==> config.mk <==
export PLATFORM = ihp-sg13g2
export DESIGN_NAME = mem_lsu_stage
export DESIGN_NICKNAME = d
export VERILOG_FILES = /design/src/rtl/mem_lsu_stage.sv
export SDC_FILE = /design/constraint.sdc
export NUM_CORES = 1
export LEC_CHECK = 0
export BUFFER_PORTS_ARGS = -buffer_cell sg13g2_buf_2
export CORE_AREA = 17 17 151 187
export CTS_BUF_LIST = sg13g2_buf_8
export CTS_CLUSTER_DIAMETER = 30
export DETAILED_ROUTE_END_ITERATION = 10
export DIE_AREA = 0 0 168 204
export MAX_ROUTING_LAYER = Metal4
export PLACE_DENSITY = 0.78
export SLEW_MARGIN = 20
export SYNTH_ARGS = -nofsm -noshare
export SYNTH_HDL_FRONTEND = slang
export SYNTH_SLANG_ARGS = --single-unit
==> constraint.sdc <==
create_clock -name clk -period 3.15 [get_ports clk]
set_input_delay 0.63 -clock clk [delete_from_list [all_inputs] [get_ports clk]]
set_output_delay 0.63 -clock clk [all_outputs]
set_load 0.005 [all_outputs]
==> src/rtl/mem_lsu_stage.sv <==
`default_nettype none
// =============================================================================
// Module  : mem_lsu_stage
// Brief   : Load/store stage between EX and WB; optional MEM_LSU_TIMEOUT_EN.
// Rev     : 1.0  initial release
// =============================================================================
module mem_lsu_stage #(
    parameter int XLEN           = 32,
    parameter int TIMEOUT_CYCLES = 1024
) (
    input  logic              clk,
    input  logic              reset_n,
    input  logic              in_valid,
    output logic              in_ready,
    input  logic              in_read,
    input  logic              in_write,
    input  logic [2:0]        in_funct3,
    input  logic [XLEN-1:0]   in_addr,
    input  logic [XLEN-1:0]   in_wdata,
    input  logic [4:0]        in_rd,
    input  logic              flush,
    output logic              dmem_read,
    output logic              dmem_write,
    output logic [XLEN-1:0]   dmem_addr,
    output logic [XLEN/8-1:0] dmem_wmask,
    output logic [XLEN-1:0]   dmem_wdata,
    input  logic              dmem_resp,
    input  logic [XLEN-1:0]   dmem_rdata,
    output logic              out_valid,
    output logic [4:0]        out_rd,
    output logic [XLEN-1:0]   out_data,
    output logic [1:0]        out_err
);

    localparam int c_nbytes = XLEN / 8;
    localparam int c_offw   = $clog2(c_nbytes);

    localparam logic [1:0] c_err_ok      = 2'b00;
    localparam logic [1:0] c_err_align   = 2'b01;
    localparam logic [1:0] c_err_width   = 2'b10;
    localparam logic [1:0] c_err_timeout = 2'b11;

    typedef enum logic [1:0] {
        ST_IDLE  = 2'b00,
        ST_BUSY  = 2'b01,
        ST_DRAIN = 2'b10
    } state_t;

    generate
        if ((XLEN != 32 && XLEN != 64) || TIMEOUT_CYCLES < 1) begin : g_param_check
            $error("mem_lsu_stage: unsupported XLEN or TIMEOUT_CYCLES");
        end
    endgenerate

    state_t              r_state;
    logic [c_offw-1:0]   r_off;
    logic [1:0]          r_size;
    logic                r_uns;

    logic                w_accept;
    logic                w_mem;
    logic                w_illegal;
    logic                w_misaligned;
    logic [c_offw-1:0]   w_off;
    logic [3:0]          w_size_m1;
    logic [7:0]          w_mask_base;
    logic [c_nbytes-1:0] w_wmask;
    logic [XLEN-1:0]     w_wdata;
    logic [XLEN-1:0]     w_shift;
    logic [XLEN-1:0]     w_ld_word;
    logic [XLEN-1:0]     w_ld_data;
    logic                w_expire;

    assign in_ready  = (r_state == ST_IDLE);
    assign w_accept  = in_valid & in_ready & ~flush;
    assign w_mem     = in_read | in_write;
    assign w_off     = in_addr[c_offw-1:0];
    assign w_size_m1 = (4'd1 << in_funct3[1:0]) - 4'd1;

    // Doubleword accesses only exist on a 64-bit datapath; stores have no unsigned form.
    assign w_illegal    = (in_funct3 == 3'b111)
                        | (in_write & in_funct3[2])
                        | ((XLEN == 32) & (in_funct3[1:0] == 2'b11));
    assign w_misaligned = |(w_off & w_size_m1[c_offw-1:0]);

    always_comb begin
        w_mask_base = 8'hFF;
        case (in_funct3[1:0])
            2'd0:    w_mask_base = 8'h01;
            2'd1:    w_mask_base = 8'h03;
            2'd2:    w_mask_base = 8'h0F;
            default: w_mask_base = 8'hFF;
        endcase
    end

    assign w_wmask = w_mask_base[c_nbytes-1:0] << w_off;
    assign w_wdata = in_wdata << {w_off, 3'b000};

    assign w_shift = dmem_rdata >> {r_off, 3'b000};

    generate
        if (XLEN > 32) begin : g_word_ext
            assign w_ld_word = {{(XLEN-32){~r_uns & w_shift[31]}}, w_shift[31:0]};
        end else begin : g_word_full
            assign w_ld_word = w_shift;
        end
    endgenerate

    always_comb begin
        w_ld_data = w_shift;
        case (r_size)
            2'd0:    w_ld_data = {{(XLEN-8){~r_uns & w_shift[7]}}, w_shift[7:0]};
            2'd1:    w_ld_data = {{(XLEN-16){~r_uns & w_shift[15]}}, w_shift[15:0]};
            2'd2:    w_ld_data = w_ld_word;
            default: w_ld_data = w_shift;
        endcase
    end

`ifdef MEM_LSU_TIMEOUT_EN
    localparam int c_tw = $clog2(TIMEOUT_CYCLES + 1);
    logic [c_tw-1:0] r_timer;

    // Counts completed BUSY/DRAIN cycles; restarts on entry to either state.
    assign w_expire = (r_timer == c_tw'(TIMEOUT_CYCLES - 1));

    always_ff @(posedge clk or negedge reset_n) begin
        if (!reset_n) begin
            r_timer <= '0;
        end else if (r_state == ST_IDLE || (r_state == ST_BUSY && flush)) begin
            r_timer <= '0;
        end else begin
            r_timer <= r_timer + 1'b1;
        end
    end
`else
    assign w_expire = 1'b0;
`endif

    always_ff @(posedge clk or negedge reset_n) begin
        if (!reset_n) begin
            r_state    <= ST_IDLE;
            r_off      <= '0;
            r_size     <= '0;
            r_uns      <= 1'b0;
            dmem_read  <= 1'b0;
            dmem_write <= 1'b0;
            dmem_addr  <= '0;
            dmem_wmask <= '0;
            dmem_wdata <= '0;
            out_valid  <= 1'b0;
            out_rd     <= '0;
            out_data   <= '0;
            out_err    <= c_err_ok;
        end else begin
            out_valid <= 1'b0;
            case (r_state)
                ST_IDLE: begin
                    if (w_accept) begin
                        out_rd <= in_rd;
                        if (!w_mem) begin
                            out_valid <= 1'b1;
                            out_data  <= in_addr;
                            out_err   <= c_err_ok;
                        end else if (w_illegal) begin
                            out_valid <= 1'b1;
                            out_data  <= in_addr;
                            out_err   <= c_err_width;
                        end else if (w_misaligned) begin
                            out_valid <= 1'b1;
                            out_data  <= in_addr;
                            out_err   <= c_err_align;
                        end else begin
                            r_state    <= ST_BUSY;
                            r_off      <= w_off;
                            r_size     <= in_funct3[1:0];
                            r_uns      <= in_funct3[2];
                            dmem_read  <= in_read;
                            dmem_write <= in_write;
                            dmem_addr  <= {in_addr[XLEN-1:c_offw], {c_offw{1'b0}}};
                            dmem_wmask <= in_write ? w_wmask : '0;
                            dmem_wdata <= in_write ? w_wdata : '0;
                        end
                    end
                end
                ST_BUSY: begin
                    if (flush) begin
                        if (dmem_resp) begin
                            r_state    <= ST_IDLE;
                            dmem_read  <= 1'b0;
                            dmem_write <= 1'b0;
                            dmem_wmask <= '0;
                        end else begin
                            r_state <= ST_DRAIN;
                        end
                    end else if (dmem_resp) begin
                        r_state    <= ST_IDLE;
                        dmem_read  <= 1'b0;
                        dmem_write <= 1'b0;
                        dmem_wmask <= '0;
                        out_valid  <= 1'b1;
                        out_data   <= dmem_read ? w_ld_data : '0;
                        out_err    <= c_err_ok;
                    end else if (w_expire) begin
                        r_state    <= ST_IDLE;
                        dmem_read  <= 1'b0;
                        dmem_write <= 1'b0;
                        dmem_wmask <= '0;
                        out_valid  <= 1'b1;
                        // Aligned base plus the stored offset rebuilds the original address.
                        out_data   <= {dmem_addr[XLEN-1:c_offw], r_off};
                        out_err    <= c_err_timeout;
                    end
                end
                ST_DRAIN: begin
                    if (dmem_resp || w_expire) begin
                        r_state    <= ST_IDLE;
                        dmem_read  <= 1'b0;
                        dmem_write <= 1'b0;
                        dmem_wmask <= '0;
                    end
                end
                default: begin
                    r_state    <= ST_IDLE;
                    dmem_read  <= 1'b0;
                    dmem_write <= 1'b0;
                    dmem_wmask <= '0;
                end
            endcase
        end
    end

endmodule
`default_nettype wire

======== Word-level counts from Yosys, hierarchy flattened ========
Index checks and enable logic that the tools add are counted.
cells by class
  equality and inequality tests ........... 15
  bitwise gates (word level) .............. 13
  shift operators ......................... 4
  reduce and logical (&&, ||, !) cells .... 11
  add/subtract/negate cells ............... 1
  muxes and demuxes ....................... 51
operator list
  kind                                                    number
  2-to-1 mux 32 bit                                       8
  case mux 32 bit (2 select lines)                        2
  left shift 32 x 5 -> 32 bit                             1
  >> shifter 32 x 5 -> 32 bit                             1
  2-to-1 mux 2 bit                                        13
  2-to-1 mux 4 bit                                        6
  2-to-1 mux 1 bit                                        15
  AND reduction 5 bit                                     3
  case mux 4 bit (3 select lines)                         1
  inequality test 2 bit (second input constant)           4
  case mux 4 bit (2 select lines)                         1
  == test 2 x 1 -> 1 bit (second input constant)          3
  == test 2 bit (second input constant)                   3
  logical NOT 2 bit                                       3
  inequality test 2 x 1 -> 1 bit (second input constant)  3
  case mux 1 bit (2 select lines)                         3
  case mux 2 bit (3 select lines)                         1
  bitwise AND 1 bit                                       5
  inequality test 4 x 2 -> 1 bit (second input constant)  1
  inverter 1 bit                                          4
  case mux 2 bit (2 select lines)                         1
  AND reduction 4 bit                                     1
  OR reduction 2 bit                                      2
  left shift 4 x 2 -> 4 bit                               1
  7 further kinds                                         9
storage, ports and cells
  word-level logic and storage cells ...... 108
  bits in registers ....................... 115

======== Longest topological paths before layout ========
Gate-level depths: netlist of run 1.
  word-level depth ........................ 9
  depth in mapped cells ................... 9

======== Worst setup path after synthesis of run 1 ========
Ideal clock, no wire load.
  kind .................................... input -> register
  start point ............................. in in_addr[0]
  end point ............................... reg out_data[24]
  path slack .............................. 1.545 ns
  arrival ................................. 1.484 ns
  path buffers ............................ 4
  cell stages on the path ................. 9
  setup time .............................. 0.121 ns
  cell sequence ........................... buf_2 a21o_1 a221oi_1 o21ai_1 buf_4 and3_1 buf_4 buf_8 a21oi_2
on the way
  word-level cells in the longest chain between the ends .. 4
ends and longest elaborated chain
  item                                      RTL line  text
  start, declared                           18        input logic [XLEN-1:0] in_addr,
  bitwise AND 2 bit                         84        assign w_misaligned = |(w_off & w_size_m1[c_offw-1:0]);
  OR reduction 2 bit                        84
  inequality test 4 x 2 -> 1 bit (no line)  -
  AND reduction 5 bit (no line)             -
  end signal, assigned                      162       out_data <= in_addr;
  end signal, assigned                      166       out_data <= in_addr;
  end signal, assigned                      170       out_data <= in_addr;
  end, declared                             31        output logic [XLEN-1:0] out_data,
Every way passes these cells.
A chain may end at the register's enable or synchronous reset.

======== Worst setup path after layout of run 1 ========
  start point ............................. in in_funct3[1]
  end point ............................... reg out_data[26]
on the way
  word-level cells in the longest chain between the ends .. 7
  elaborated cells between the ends (all ways) .. 14
  those cells by class .................... add/sub: 1; eq/ne: 3; shift: 1; mux: 4; bitwise: 3; reduce/logical: 2
ends and longest elaborated chain
  item                                                                               RTL line  text
  start, declared                                                                    17        input logic [2:0] in_funct3,
  parallel branches: the longest is 7 deep, another holds subtractor 2 x 1 -> 2 bit  -
Several ways; the timed one is not identified. The select of a mux whose other input is x is not followed.

==> results.md, run 1 <==
* Post-CTS setup buffer count at 0
* Ant diodes at 0
* Clk buf depth at 3
* #FFs+latches synth at 115
* Sequential share of the synthesized area at 51.5%
* Crit Path Class: primary input to flip-flop
* Max Cap Violations at 0
* Area leader, netlist: dfrbpq_1
* DP Worst Slack at 869 ps
* Total power divided by cell area at 348 nW/um^2
* Setup_tns at 0 ps
* Dpl hpwl at 22,900 um
* Total GRT Usage at 15.3%
* Detail Route Antenna Nets at 0
* Total wire length at 28,300 um
* Post-CTS Resized at 0
* Clock latency on the worst-skew pair at 300 ps
* DR vias at 5,642
* Row count at 44
* Crit-path max cell delay at 370 ps
* CTS sink count at 115
* Final Cycle Share at 63.3%
* Fin. max-slew vios at 0
* Util after Layout at 63.8%
* Power, Total at 4.93 mW
* Max-fanout violation count at 1
* Worst hold path type: flip-flop to flip-flop
* Most used DFF post-synth: dfrbpq_1
* Residual DRC at 0
* # setup viols final at 0
* Yosys warnings at 1
* Antenna violations before repair at 0
* F_max at 501 MHz
* TritonCTS Buffers at 49
* Top sig layer: Metal4
* Vias in the first global route at 5,781
* Wirelength per Cell at 29.7 um
* Number of buffers inserted by port buffering at 219
* Unrepaired setup endpoints after global routing: no
* Static Leak at 607 nW
* TritonCTS clock tree: built
* Number of distinct library cells after synthesis at 29
* Detail Route Metal4 WL at 1080 um
* Final setup margin at 1160 ps
* # fillers at 1,117
* Die area at 34,300 sq um
* Initial Utilization at 49.3%
* Final Net Count at 1,053
* Worst Setup End Kind: flip-flop
* R2r setup slk at 1360 ps
* Max H-tree Level at 5
* Data arrival, critical path at 2160 ps
* Core Box Area at 22,200 sq um
* Syn-to-layout area delta at 29.3%
* Most common cell in the netlist: dfrbpq_1
* Largest cells by area after synthesis: dfrbpq_1 (51%), mux2_1 (10%), nand2_1 (7.0%)
* Post-synth top cells: dfrbpq_1 (115), nand2_1 (105), o21ai_1 (76), a21oi_1 (66), mux2_1 (62)
* RePlAce Congestion at 0.762
* Die width at 168 um
* CP max-delay cell: o21ai_1
* Measured slew at the worst slew-check pin at 556 ps
* Failing checks: fanout limit
* Status: finished with violations
* DRC marker count from the first detailed-route iteration at 288
* I/O pin cnt at 222
* WP data required at 3320 ps
* First-pass GRT wire length at 42,200 um
* Synth Instances at 648
* Minimum clock period at 1990 ps
* Cell Area, Synth at 10,900 sq um
* Largest net degree at the start of global routing at 17
* Reg clk slew, reported paths at 20 ps
* Slew HR at 77.8%
* Mapped Avg Cell Area at 16.9 sq um
* Final hold vios at 0
* GRT overflow at 0
* Skew final at 8.46 ps
* Synth top area share at 51.5%
* Clk root buf: buf_8
* WL Metal3 at 12,900 um
* Metal2 WL at 14,300 um
* CTS Hold Bufs at 0
* Vias per cell at 5.92
* Critical path launch point type: primary input
* Die Height at 204 um
* # Taps at 0
* Max Fanout on Critical Path at 8
* Max IR drop VDD at 4.20 mV
* Critical Path, Cell by Cell: buf_2, a21o_1, a221oi_1, o21ai_1, and3_1, buf_1, buf_1, a21oi_2
* Layout cell share with drive strength beyond 1 at 29.5%
* 1st-pass router iterations at 4
* CP dominant cell by count: buf_1
state kept, by name, indices dropped and copies added (netlist names), 2 cells and up:
register,flops
r_off,2
out_err,2
r_state,2
out_rd,5
dmem_wmask,4
dmem_addr,30
r_size,2
out_data,32
dmem_wdata,32
cells by family after synthesis:
kind of cell / Yosys count / synth area share, %
simple gates: 228 / 16.6
compound gates: 179 / 15.9
other cells: 1 / 0.0663
buf+inv: 63 / 5.67
flops: 115 / 51.5
mux: 62 / 10.3
path summary, 6_finish.rpt:
check / start / endpoint / cells past startpoint
setup / recovery: in_funct3[1] / out_data[26]$_DFFE_PN0P_ / 8
hold / removal: dmem_wdata[7]$_DFFE_PN0P_ / dmem_wdata[7]$_DFFE_PN0P_ / 2
setup reg to reg: r_state[0]$_DFFE_PN0P_ / out_data[26]$_DFFE_PN0P_ / 7
hold reg to reg: dmem_wdata[7]$_DFFE_PN0P_ / dmem_wdata[7]$_DFFE_PN0P_ / 2
max in group asynchronous: reset_n / dmem_addr[13]$_DFFE_PN0P_ / 4
min in group asynchronous: reset_n / r_state[0]$_DFFE_PN0P_ / 2
metrics by stage:
step / hold WS, ps / cells / cell area (sq um)
2_1_floorplan: 270 / 649 / 11000
3_3_place_gp: 272 / 891 / 12900
3_5_place_dp: 275 / 891 / 12900
4_1_cts: 284 / 953 / 14200
5_1_grt: 297 / 953 / 14200
6_report: 278 / 953 / 14200
final cells by class:
class | count | area (sq um) | share of cell area, %
timing repair buffer | 297 | 2550 | 18.0
inverter | 8 | 43.5 | 0.308
clock inverter | 13 | 70.8 | 0.500
sequential | 115 | 5630 | 39.8
tie | 2 | 14.5 | 0.103
clock buffer | 49 | 1160 | 8.17
multi-input combinational | 469 | 4680 | 33.1
report_power, final:
group          switching (mW)  internal, mW
clock                   0.525          1.15
combinational           0.394         0.396
sequential              0.114          2.36
total                    1.03          3.90
worst max-delay path: cells and delay by family:
family | cells | cell delay [ps]
compound gates | 4 | 750
simple gates | 1 | 270
buf+inv | 3 | 520
cells in the final DEF (no fill, tap or decap), types with 2 or more instances in the layout:
| cell | n |
|---|---|
| buf_2 | 219 |
| dfrbpq_1 | 115 |
| nand2_1 | 105 |
| buf_1 | 78 |
| o21ai_1 | 76 |
| a21oi_1 | 66 |
| mux2_1 | 62 |
| nor2_1 | 54 |
| buf_8 | 49 |
| and2_1 | 27 |
| a22oi_1 | 23 |
| inv_1 | 21 |
| nor2b_1 | 21 |
| a21oi_2 | 10 |
| nand3b_1 | 4 |
| nand2b_1 | 4 |
| a221oi_1 | 3 |
| nor2_2 | 2 |
| nor3_1 | 2 |
| and3_1 | 2 |
| nand3_1 | 2 |
| tielo | 2 |
metal layers:
metal,GRT usage [%],vias to the layer above
Metal1,-,2902
Metal2,28.0,2595
Metal3,17.0,145
Metal4,0.344,0
Metal5,-,-
No activity file was read; power rests on OpenSTA's default activity.
==> run 2, diff against run 1 <==
--- a/config.mk
+++ b/config.mk
@@ -6,13 +6,13 @@
 export NUM_CORES = 1
 export LEC_CHECK = 0
 export BUFFER_PORTS_ARGS = -buffer_cell sg13g2_buf_2
-export CORE_AREA = 17 17 151 187
+export CORE_AREA = 17 17 154 190
 export CTS_BUF_LIST = sg13g2_buf_8
 export CTS_CLUSTER_DIAMETER = 30
 export DETAILED_ROUTE_END_ITERATION = 10
-export DIE_AREA = 0 0 168 204
+export DIE_AREA = 0 0 171 207
 export MAX_ROUTING_LAYER = Metal4
-export PLACE_DENSITY = 0.78
+export PLACE_DENSITY = 0.79
 export SLEW_MARGIN = 20
 export SYNTH_ARGS = -nofsm -noshare
 export SYNTH_HDL_FRONTEND = slang
==> constraint.sdc (replaced) <==
create_clock -name clk -period 1.8 [get_ports clk]
set_input_delay 0.36 -clock clk [delete_from_list [all_inputs] [get_ports clk]]
set_output_delay 0.36 -clock clk [all_outputs]
set_load 0.005 [all_outputs]
==> results.md, run 2 (synthesized netlist as in run 1, its figures left out) <==
* Reg2Reg Depth at 5
* Unrepaired setup endpoints after global routing: no
* Row count at 45
* CTS Hold Bufs at 0
* Die width at 171 um
* Crit path max-delay family: simple AND/OR/NAND/NOR gates
* Critical path launch point type: flip-flop
* Max Fanout on Critical Path at 8
* Post-CTS Resized at 0
* WHS Endpoint: r_state[1]$_DFFE_PN0P_
* Hold path depth at 2
* Slew HR at 80.2%
* Buffer and inverter count on the worst path at 2
* Post-CTS setup buffer count at 0
* P_sw at 1.81 mW
* TritonCTS Buffers at 49
* Critical R2R Capture: dmem_addr[2]$_DFFE_PN0P_
* Die area at 35,400 sq um
* Area occupied by multi-input gates at 4680 sq um
* Initial Utilization at 47.2%
* Total GRT Usage at 14.5%
* Top flop regs: dmem_wdata (32), out_data (32), dmem_addr (30)
* Dpl hpwl at 22,600 um
* Number of buffers inserted by port buffering at 219
* Fin. max-slew vios at 0
* Clk buf depth at 3
* First-pass GRT wire length at 42,000 um
* Data arrival, critical path at 1630 ps
* Register area at 5630 sq um
* Antenna violations before repair at 0
* Setup_tns at 0 ps
* Crit Path Class: flip-flop to flip-flop
* Vias per cell at 5.95
* Worst Setup End Kind: flip-flop
* Layout cell share with drive strength beyond 1 at 30.1%
* Crit-path max cell delay at 380 ps
* Critical Path, Cell by Cell: nor4_1, nand2_1, buf_4, buf_1, mux2_1
* Sw Share at 20.9%
* # Taps at 0
* Minimum clock period at 1450 ps
* Final Cycle Share at 80.7%
* Die Height at 207 um
* Skew final at 8.72 ps
* Largest net degree at the start of global routing at 17
* # fillers at 1,206
* Wirelength per Cell at 29.3 um
* Max-fanout violation count at 1
* Status: finished with violations
* Max IR drop VDD at 6.41 mV
* F_max at 688 MHz
* Syn-to-layout area delta at 30.6%
* Max H-tree Level at 5
* Measured slew at the worst slew-check pin at 496 ps
* TritonCTS clock tree: built
* Detail Route Antenna Nets at 0
* 1st-pass router iterations at 4
* Reg2reg start: r_state[1]$_DFFE_PN0P_
* Final hold vios at 0
* Clk root buf: buf_8
* CP max-delay cell: nor4_1
* Reg power frac at 49.9%
* Power, Total at 8.65 mW
* CTS sink count at 115
* Final setup margin at 348 ps
* Clock latency on the worst-skew pair at 300 ps
* GRT overflow at 0
* Reg clk slew, reported paths at 20 ps
* Residual DRC at 0
* Static Leak at 658 nW
* Ant diodes at 0
* Total power divided by cell area at 605 nW/um^2
* Worst hold path type: primary input to flip-flop
* RePlAce Congestion at 0.758
* Failing checks: fanout limit
* R2r setup slk at 350 ps
* Hold path start: dmem_resp
* Logic pwr share at 16.2%
* Internal power at 6.83 mW
* # setup viols final at 0
* Commonest non-fill, non-tap cells in the layout: buf_2 (224), dfrbpq_1 (115), nand2_1 (105)
* DRC marker count from the first detailed-route iteration at 330
* Max Cap Violations at 0
* Vias in the first global route at 5,738
* I/O pin cnt at 222
* Total wire length at 28,100 um
* DR vias at 5,728
* WP data required at 1980 ps
* DP Worst Slack at 167 ps
* Leading cell type in the layout, fill and taps excluded: buf_2
* Final Net Count at 1,062
* Core Box Area at 23,200 sq um
* Clock power frac at 33.8%
run 2: changes by cell type in the layout (fill, tap and decap cells not counted):
cell,before,now
buf_4,0,3
buf_16,0,1
buf_2,219,224
run 2: per-stage QoR:
| step | hold slack [ps] | area (sq um) | cells | util, % |
|---|---|---|---|---|
| 2_1_floorplan | 270 | 11000 | 649 | - |
| 3_3_place_gp | 272 | 13100 | 900 | 56.3 |
| 3_5_place_dp | 276 | 13100 | 900 | 56.3 |
| 4_1_cts | 211 | 14300 | 962 | 61.6 |
| 5_1_grt | 207 | 14300 | 962 | 61.6 |
| 6_report | 224 | 14300 | 962 | 61.6 |
run 2: layer usage:
metal	part of all wire (%)	wire, um	vias to the layer above	GRT usage, %
Metal1	-	-	2926	-
Metal2	51	14300	2645	26.1
Metal3	46	13000	157	16.8
Metal4	3.0	835	0	0.127
Metal5	0	0	-	-
run 2: power by group through the flow:
stage | registers (mW) | logic [mW] | clock network (mW)
floorplan | 4.30 | 0.678 | 0
global placement | 4.33 | 1.38 | 0
detailed placement | 4.34 | 1.40 | 0
CTS | 4.32 | 1.41 | 2.95
global route | 4.36 | 1.54 | 3.08
finish | 4.31 | 1.40 | 2.93
run 2: worst max path at each step:
| stage | from | end | slack, ps | cells past startpoint |
|---|---|---|---|---|
| after floorplan | in_addr[0] | out_data[24]$_DFFE_PN0P_ | 470 | 9 |
| after global routing | r_state[0]$_DFFE_PN0P_ | dmem_addr[2]$_DFFE_PN0P_ | 230 | 5 |
| final | r_state[1]$_DFFE_PN0P_ | dmem_addr[2]$_DFFE_PN0P_ | 350 | 5 |
| after CTS | r_state[0]$_DFFE_PN0P_ | dmem_addr[2]$_DFFE_PN0P_ | 330 | 5 |
| after global placement | in_valid | dmem_addr[10]$_DFFE_PN0P_ | 200 | 7 |
| after detailed placement | in_valid | dmem_addr[2]$_DFFE_PN0P_ | 170 | 7 |
run 2: worst register-to-register path: stages, from the launching register on:
cell      delay, ps
dfrbpq_1        240
nor4_1          380
nand2_1         180
buf_4           150
buf_1           200
mux2_1          180
run 2: layout make-up:
cell class,instances,share of cell area [%]
Clock buffer,49,8.09
Clock inverter,13,0.495
Inverter,8,0.305
Multi-Input combinational cell,469,32.8
Sequential cell,115,39.4
Tie cell,2,0.102
Timing Repair Buffer,306,18.8
==> run 3, diff against run 2 <==
--- a/config.mk
+++ b/config.mk
@@ -5,14 +5,15 @@
 export SDC_FILE = /design/constraint.sdc
 export NUM_CORES = 1
 export LEC_CHECK = 0
+export ABC_AREA = 1
 export BUFFER_PORTS_ARGS = -buffer_cell sg13g2_buf_2
-export CORE_AREA = 17 17 154 190
+export CORE_AREA = 17 17 154 191
 export CTS_BUF_LIST = sg13g2_buf_8
 export CTS_CLUSTER_DIAMETER = 30
 export DETAILED_ROUTE_END_ITERATION = 10
-export DIE_AREA = 0 0 171 207
+export DIE_AREA = 0 0 171 208
 export MAX_ROUTING_LAYER = Metal4
-export PLACE_DENSITY = 0.79
+export PLACE_DENSITY = 0.78
 export SLEW_MARGIN = 20
 export SYNTH_ARGS = -nofsm -noshare
 export SYNTH_HDL_FRONTEND = slang
==> constraint.sdc (replaced) <==
create_clock -name clk -period 1.4 [get_ports clk]
set_input_delay 0.28 -clock clk [delete_from_list [all_inputs] [get_ports clk]]
set_output_delay 0.28 -clock clk [all_outputs]
set_load 0.005 [all_outputs]
==> results.md, run 3 <==
* Status: finished with violations
* Failing checks: fanout limit
* WP data required at 1570 ps
* 1st-pass router iterations at 7
* Die area at 35,600 sq um
* Syn-to-layout area delta at 30.8%
* First-pass GRT wire length at 44,000 um
* Reg2Reg Depth at 10
* Detail Route Antenna Nets at 0
* Post-synth top cells: nand2_1 (201), dfrbpq_1 (115), o21ai_1 (92), nor2_1 (66), mux2_1 (43)
* Worst setup endpoint: out_data[14]$_DFFE_PN0P_
* RePlAce Congestion at 0.759
* Number of buffers inserted by port buffering at 219
* # setup viols final at 0
* Most common cell in the netlist: nand2_1
* Inst Count DP at 1,030
* Fin Hold WS at 125 ps
* Register area at 5630 sq um
* Final Net Count at 1,192
* Detail Route Metal4 WL at 905 um
* Worst hold path type: primary input to flip-flop
* Clk buf depth at 3
* DR vias at 6,207
* Data arrival, critical path at 1410 ps
* Total wire length at 29,500 um
* Clock latency on the worst-skew pair at 300 ps
* TritonCTS clock tree: built
* Slew HR at 87.9%
* Crit. Startpoint: r_off[0]$_DFFE_PN0P_
* R2r setup slk at 160 ps
* Yosys warnings at 1
* Largest cells by area after synthesis: dfrbpq_1 (49%), nand2_1 (13%), o21ai_1 (7.3%)
* Synth Instances at 753
* Final Cycle Share at 88.3%
* Layout cell share with drive strength beyond 1 at 29.0%
* I/O pin cnt at 222
* # fillers at 1,207
* CTS sink count at 115
* Util after Layout at 64.6%
* Initial Utilization at 49.4%
* Hold path depth at 2
* Worst Setup End Kind: flip-flop
* Vias in the first global route at 6,335
* Row count at 45
* Area occupied by multi-input gates at 4910 sq um
* Skew final at 9.38 ps
* Max-fanout violation count at 1
* TritonCTS Buffers at 49
* Cell Area, Synth at 11,500 sq um
* Critical path launch point type: flip-flop
* Clk root buf: buf_8
* Sw Share at 21.7%
* Total power divided by cell area at 771 nW/um^2
* Critical R2R Capture: out_data[14]$_DFFE_PN0P_
* GRT overflow at 0
* Crit Path Class: flip-flop to flip-flop
* Die Height at 208 um
* Power, Total at 11.6 mW
* CTS Hold Bufs at 0
* DRC marker count from the first detailed-route iteration at 346
* Max H-tree Level at 5
* Most used DFF post-synth: dfrbpq_1
* Minimum clock period at 1240 ps
* Sequential share of the synthesized area at 49.2%
* Clock power frac at 32.5%
* Commonest non-fill, non-tap cells in the layout: buf_2 (238), nand2_1 (201), dfrbpq_1 (115)
* Top flop regs: dmem_wdata (32), out_data (32), dmem_addr (30)
* Largest net degree at the start of global routing at 17
* Reg2reg start: r_off[0]$_DFFE_PN0P_
* Total GRT Usage at 15.3%
* Residual DRC at 0
* Final hold vios at 0
* Mapped Avg Cell Area at 15.2 sq um
* Synth top area share at 49.2%
* Vias per cell at 5.68
* Area leader, netlist: dfrbpq_1
* Final cell count without fillers at 1,092
* Dpl hpwl at 24,300 um
* Internal power at 9.04 mW
* Static Leak at 619 nW
* #FFs+latches synth at 115
* Fin. max-slew vios at 0
* Leading cell type in the layout, fill and taps excluded: buf_2
* Reg power frac at 49.3%
* Core Box Area at 23,200 sq um
* Number of distinct library cells after synthesis at 26
* Reg clk slew, reported paths at 20 ps
* Metal2 WL at 15,400 um
* Measured slew at the worst slew-check pin at 304 ps
* Wirelength per Cell at 27.0 um
* Max IR drop VDD at 23.6 mV
* Ant diodes at 0
* Antenna violations before repair at 0
* Logic pwr share at 18.2%
* F_max at 809 MHz
* Max Cap Violations at 0
* Unrepaired setup endpoints after global routing: no
* # Taps at 0
* P_sw at 2.51 mW
* Die width at 171 um
* Max Fanout on Critical Path at 8
* WL Metal3 at 13,300 um
==> run 3: cell count changes after synthesis, moves of 19 or more <==
| cell | delta |
|---|---|
| nand3_1 | +27 |
| mux2_1 | -19 |
| and2_1 | -27 |
| a21oi_1 | -43 |
| inv_1 | +31 |
| nand2_1 | +96 |
==> run 3: power by group through the flow <==
| stage | sequential, mW | combinational [mW] | clock [mW] |
|---|---|---|---|
| 6_report | 5.69 | 2.10 | 3.76 |
| 5_1_grt | 5.76 | 2.32 | 3.95 |
| 4_1_cts | 5.70 | 2.11 | 3.79 |
| 3_5_place_dp | 5.72 | 2.10 | 0 |
| 3_3_place_gp | 5.72 | 2.06 | 0 |
| 2_1_floorplan | 5.66 | 1.13 | 0 |
==> run 3: cell families (layout without fill, tap and decap cells) <==
kind of cell	Yosys count	count (layout)	synth area share [%]
buf+inv	94	432	7.86
flops	115	115	49.2
compound gates	139	139	11.4
mux	43	43	6.81
simple gates	361	361	24.7
other cells	1	2	0.0634
==> run 3: critical path, cell delays in order (launching register included) <==
cell and delay, ps:
dfrbpq_1 240, buf_1 180, buf_1 190, nor2_1 70
a21oi_1 130, o21ai_1 90, nand2_1 40, nand2_1 50
nand2_1 40, nand2_1 50, nand2_1 40
==> run 3: worst min path at each step <==
stage	start	end	slack, ps
after floorplan	out_data[7]$_DFFE_PN0P_	out_data[7]$_DFFE_PN0P_	270
after global placement	out_data[7]$_DFFE_PN0P_	out_data[7]$_DFFE_PN0P_	280
after detailed placement	dmem_write$_DFFE_PN0P_	dmem_write$_DFFE_PN0P_	280
after CTS	dmem_resp	r_state[1]$_DFFE_PN0P_	110
after global routing	dmem_resp	r_state[1]$_DFFE_PN0P_	110
final	dmem_resp	r_state[1]$_DFFE_PN0P_	120
==> run 3: metal layers <==
| layer | track usage, % | part of all wire, % |
|---|---|---|
| Metal2 | 27.6 | 52 |
| Metal3 | 17.7 | 45 |
| Metal4 | 0 | 3.1 |
| Metal5 | - | 0 |
==> run 3: metrics by stage <==
| stage | area, sq um | setup TNS, ps | setup slack (ps) |
|---|---|---|---|
| 2_1_floorplan | 11500 | 0 | 204 |
| 3_3_place_gp | 13800 | 0 | 83.6 |
| 3_5_place_dp | 13800 | -8.31 | -8.31 |
| 4_1_cts | 15000 | 0 | 146 |
| 5_1_grt | 15000 | 0 | 29.6 |
| 6_report | 15000 | 0 | 164 |
==> run 3: cell type report <==
| type | count | area share [%] |
|---|---|---|
| flip-flops and latches | 115 | 37.6 |
| clock buffers | 49 | 7.72 |
| multi-input cells | 543 | 32.8 |
| clock inverters | 13 | 0.472 |
| tie cells | 2 | 0.0969 |
| inverters | 44 | 1.71 |
| repair buffers | 326 | 19.6 |
==> run 3: timing repair <==
action                                  in CTS  in global routing
resized for setup                            0                  1
endpoints found under the setup margin       0                  3
setup buffers                                0                  0
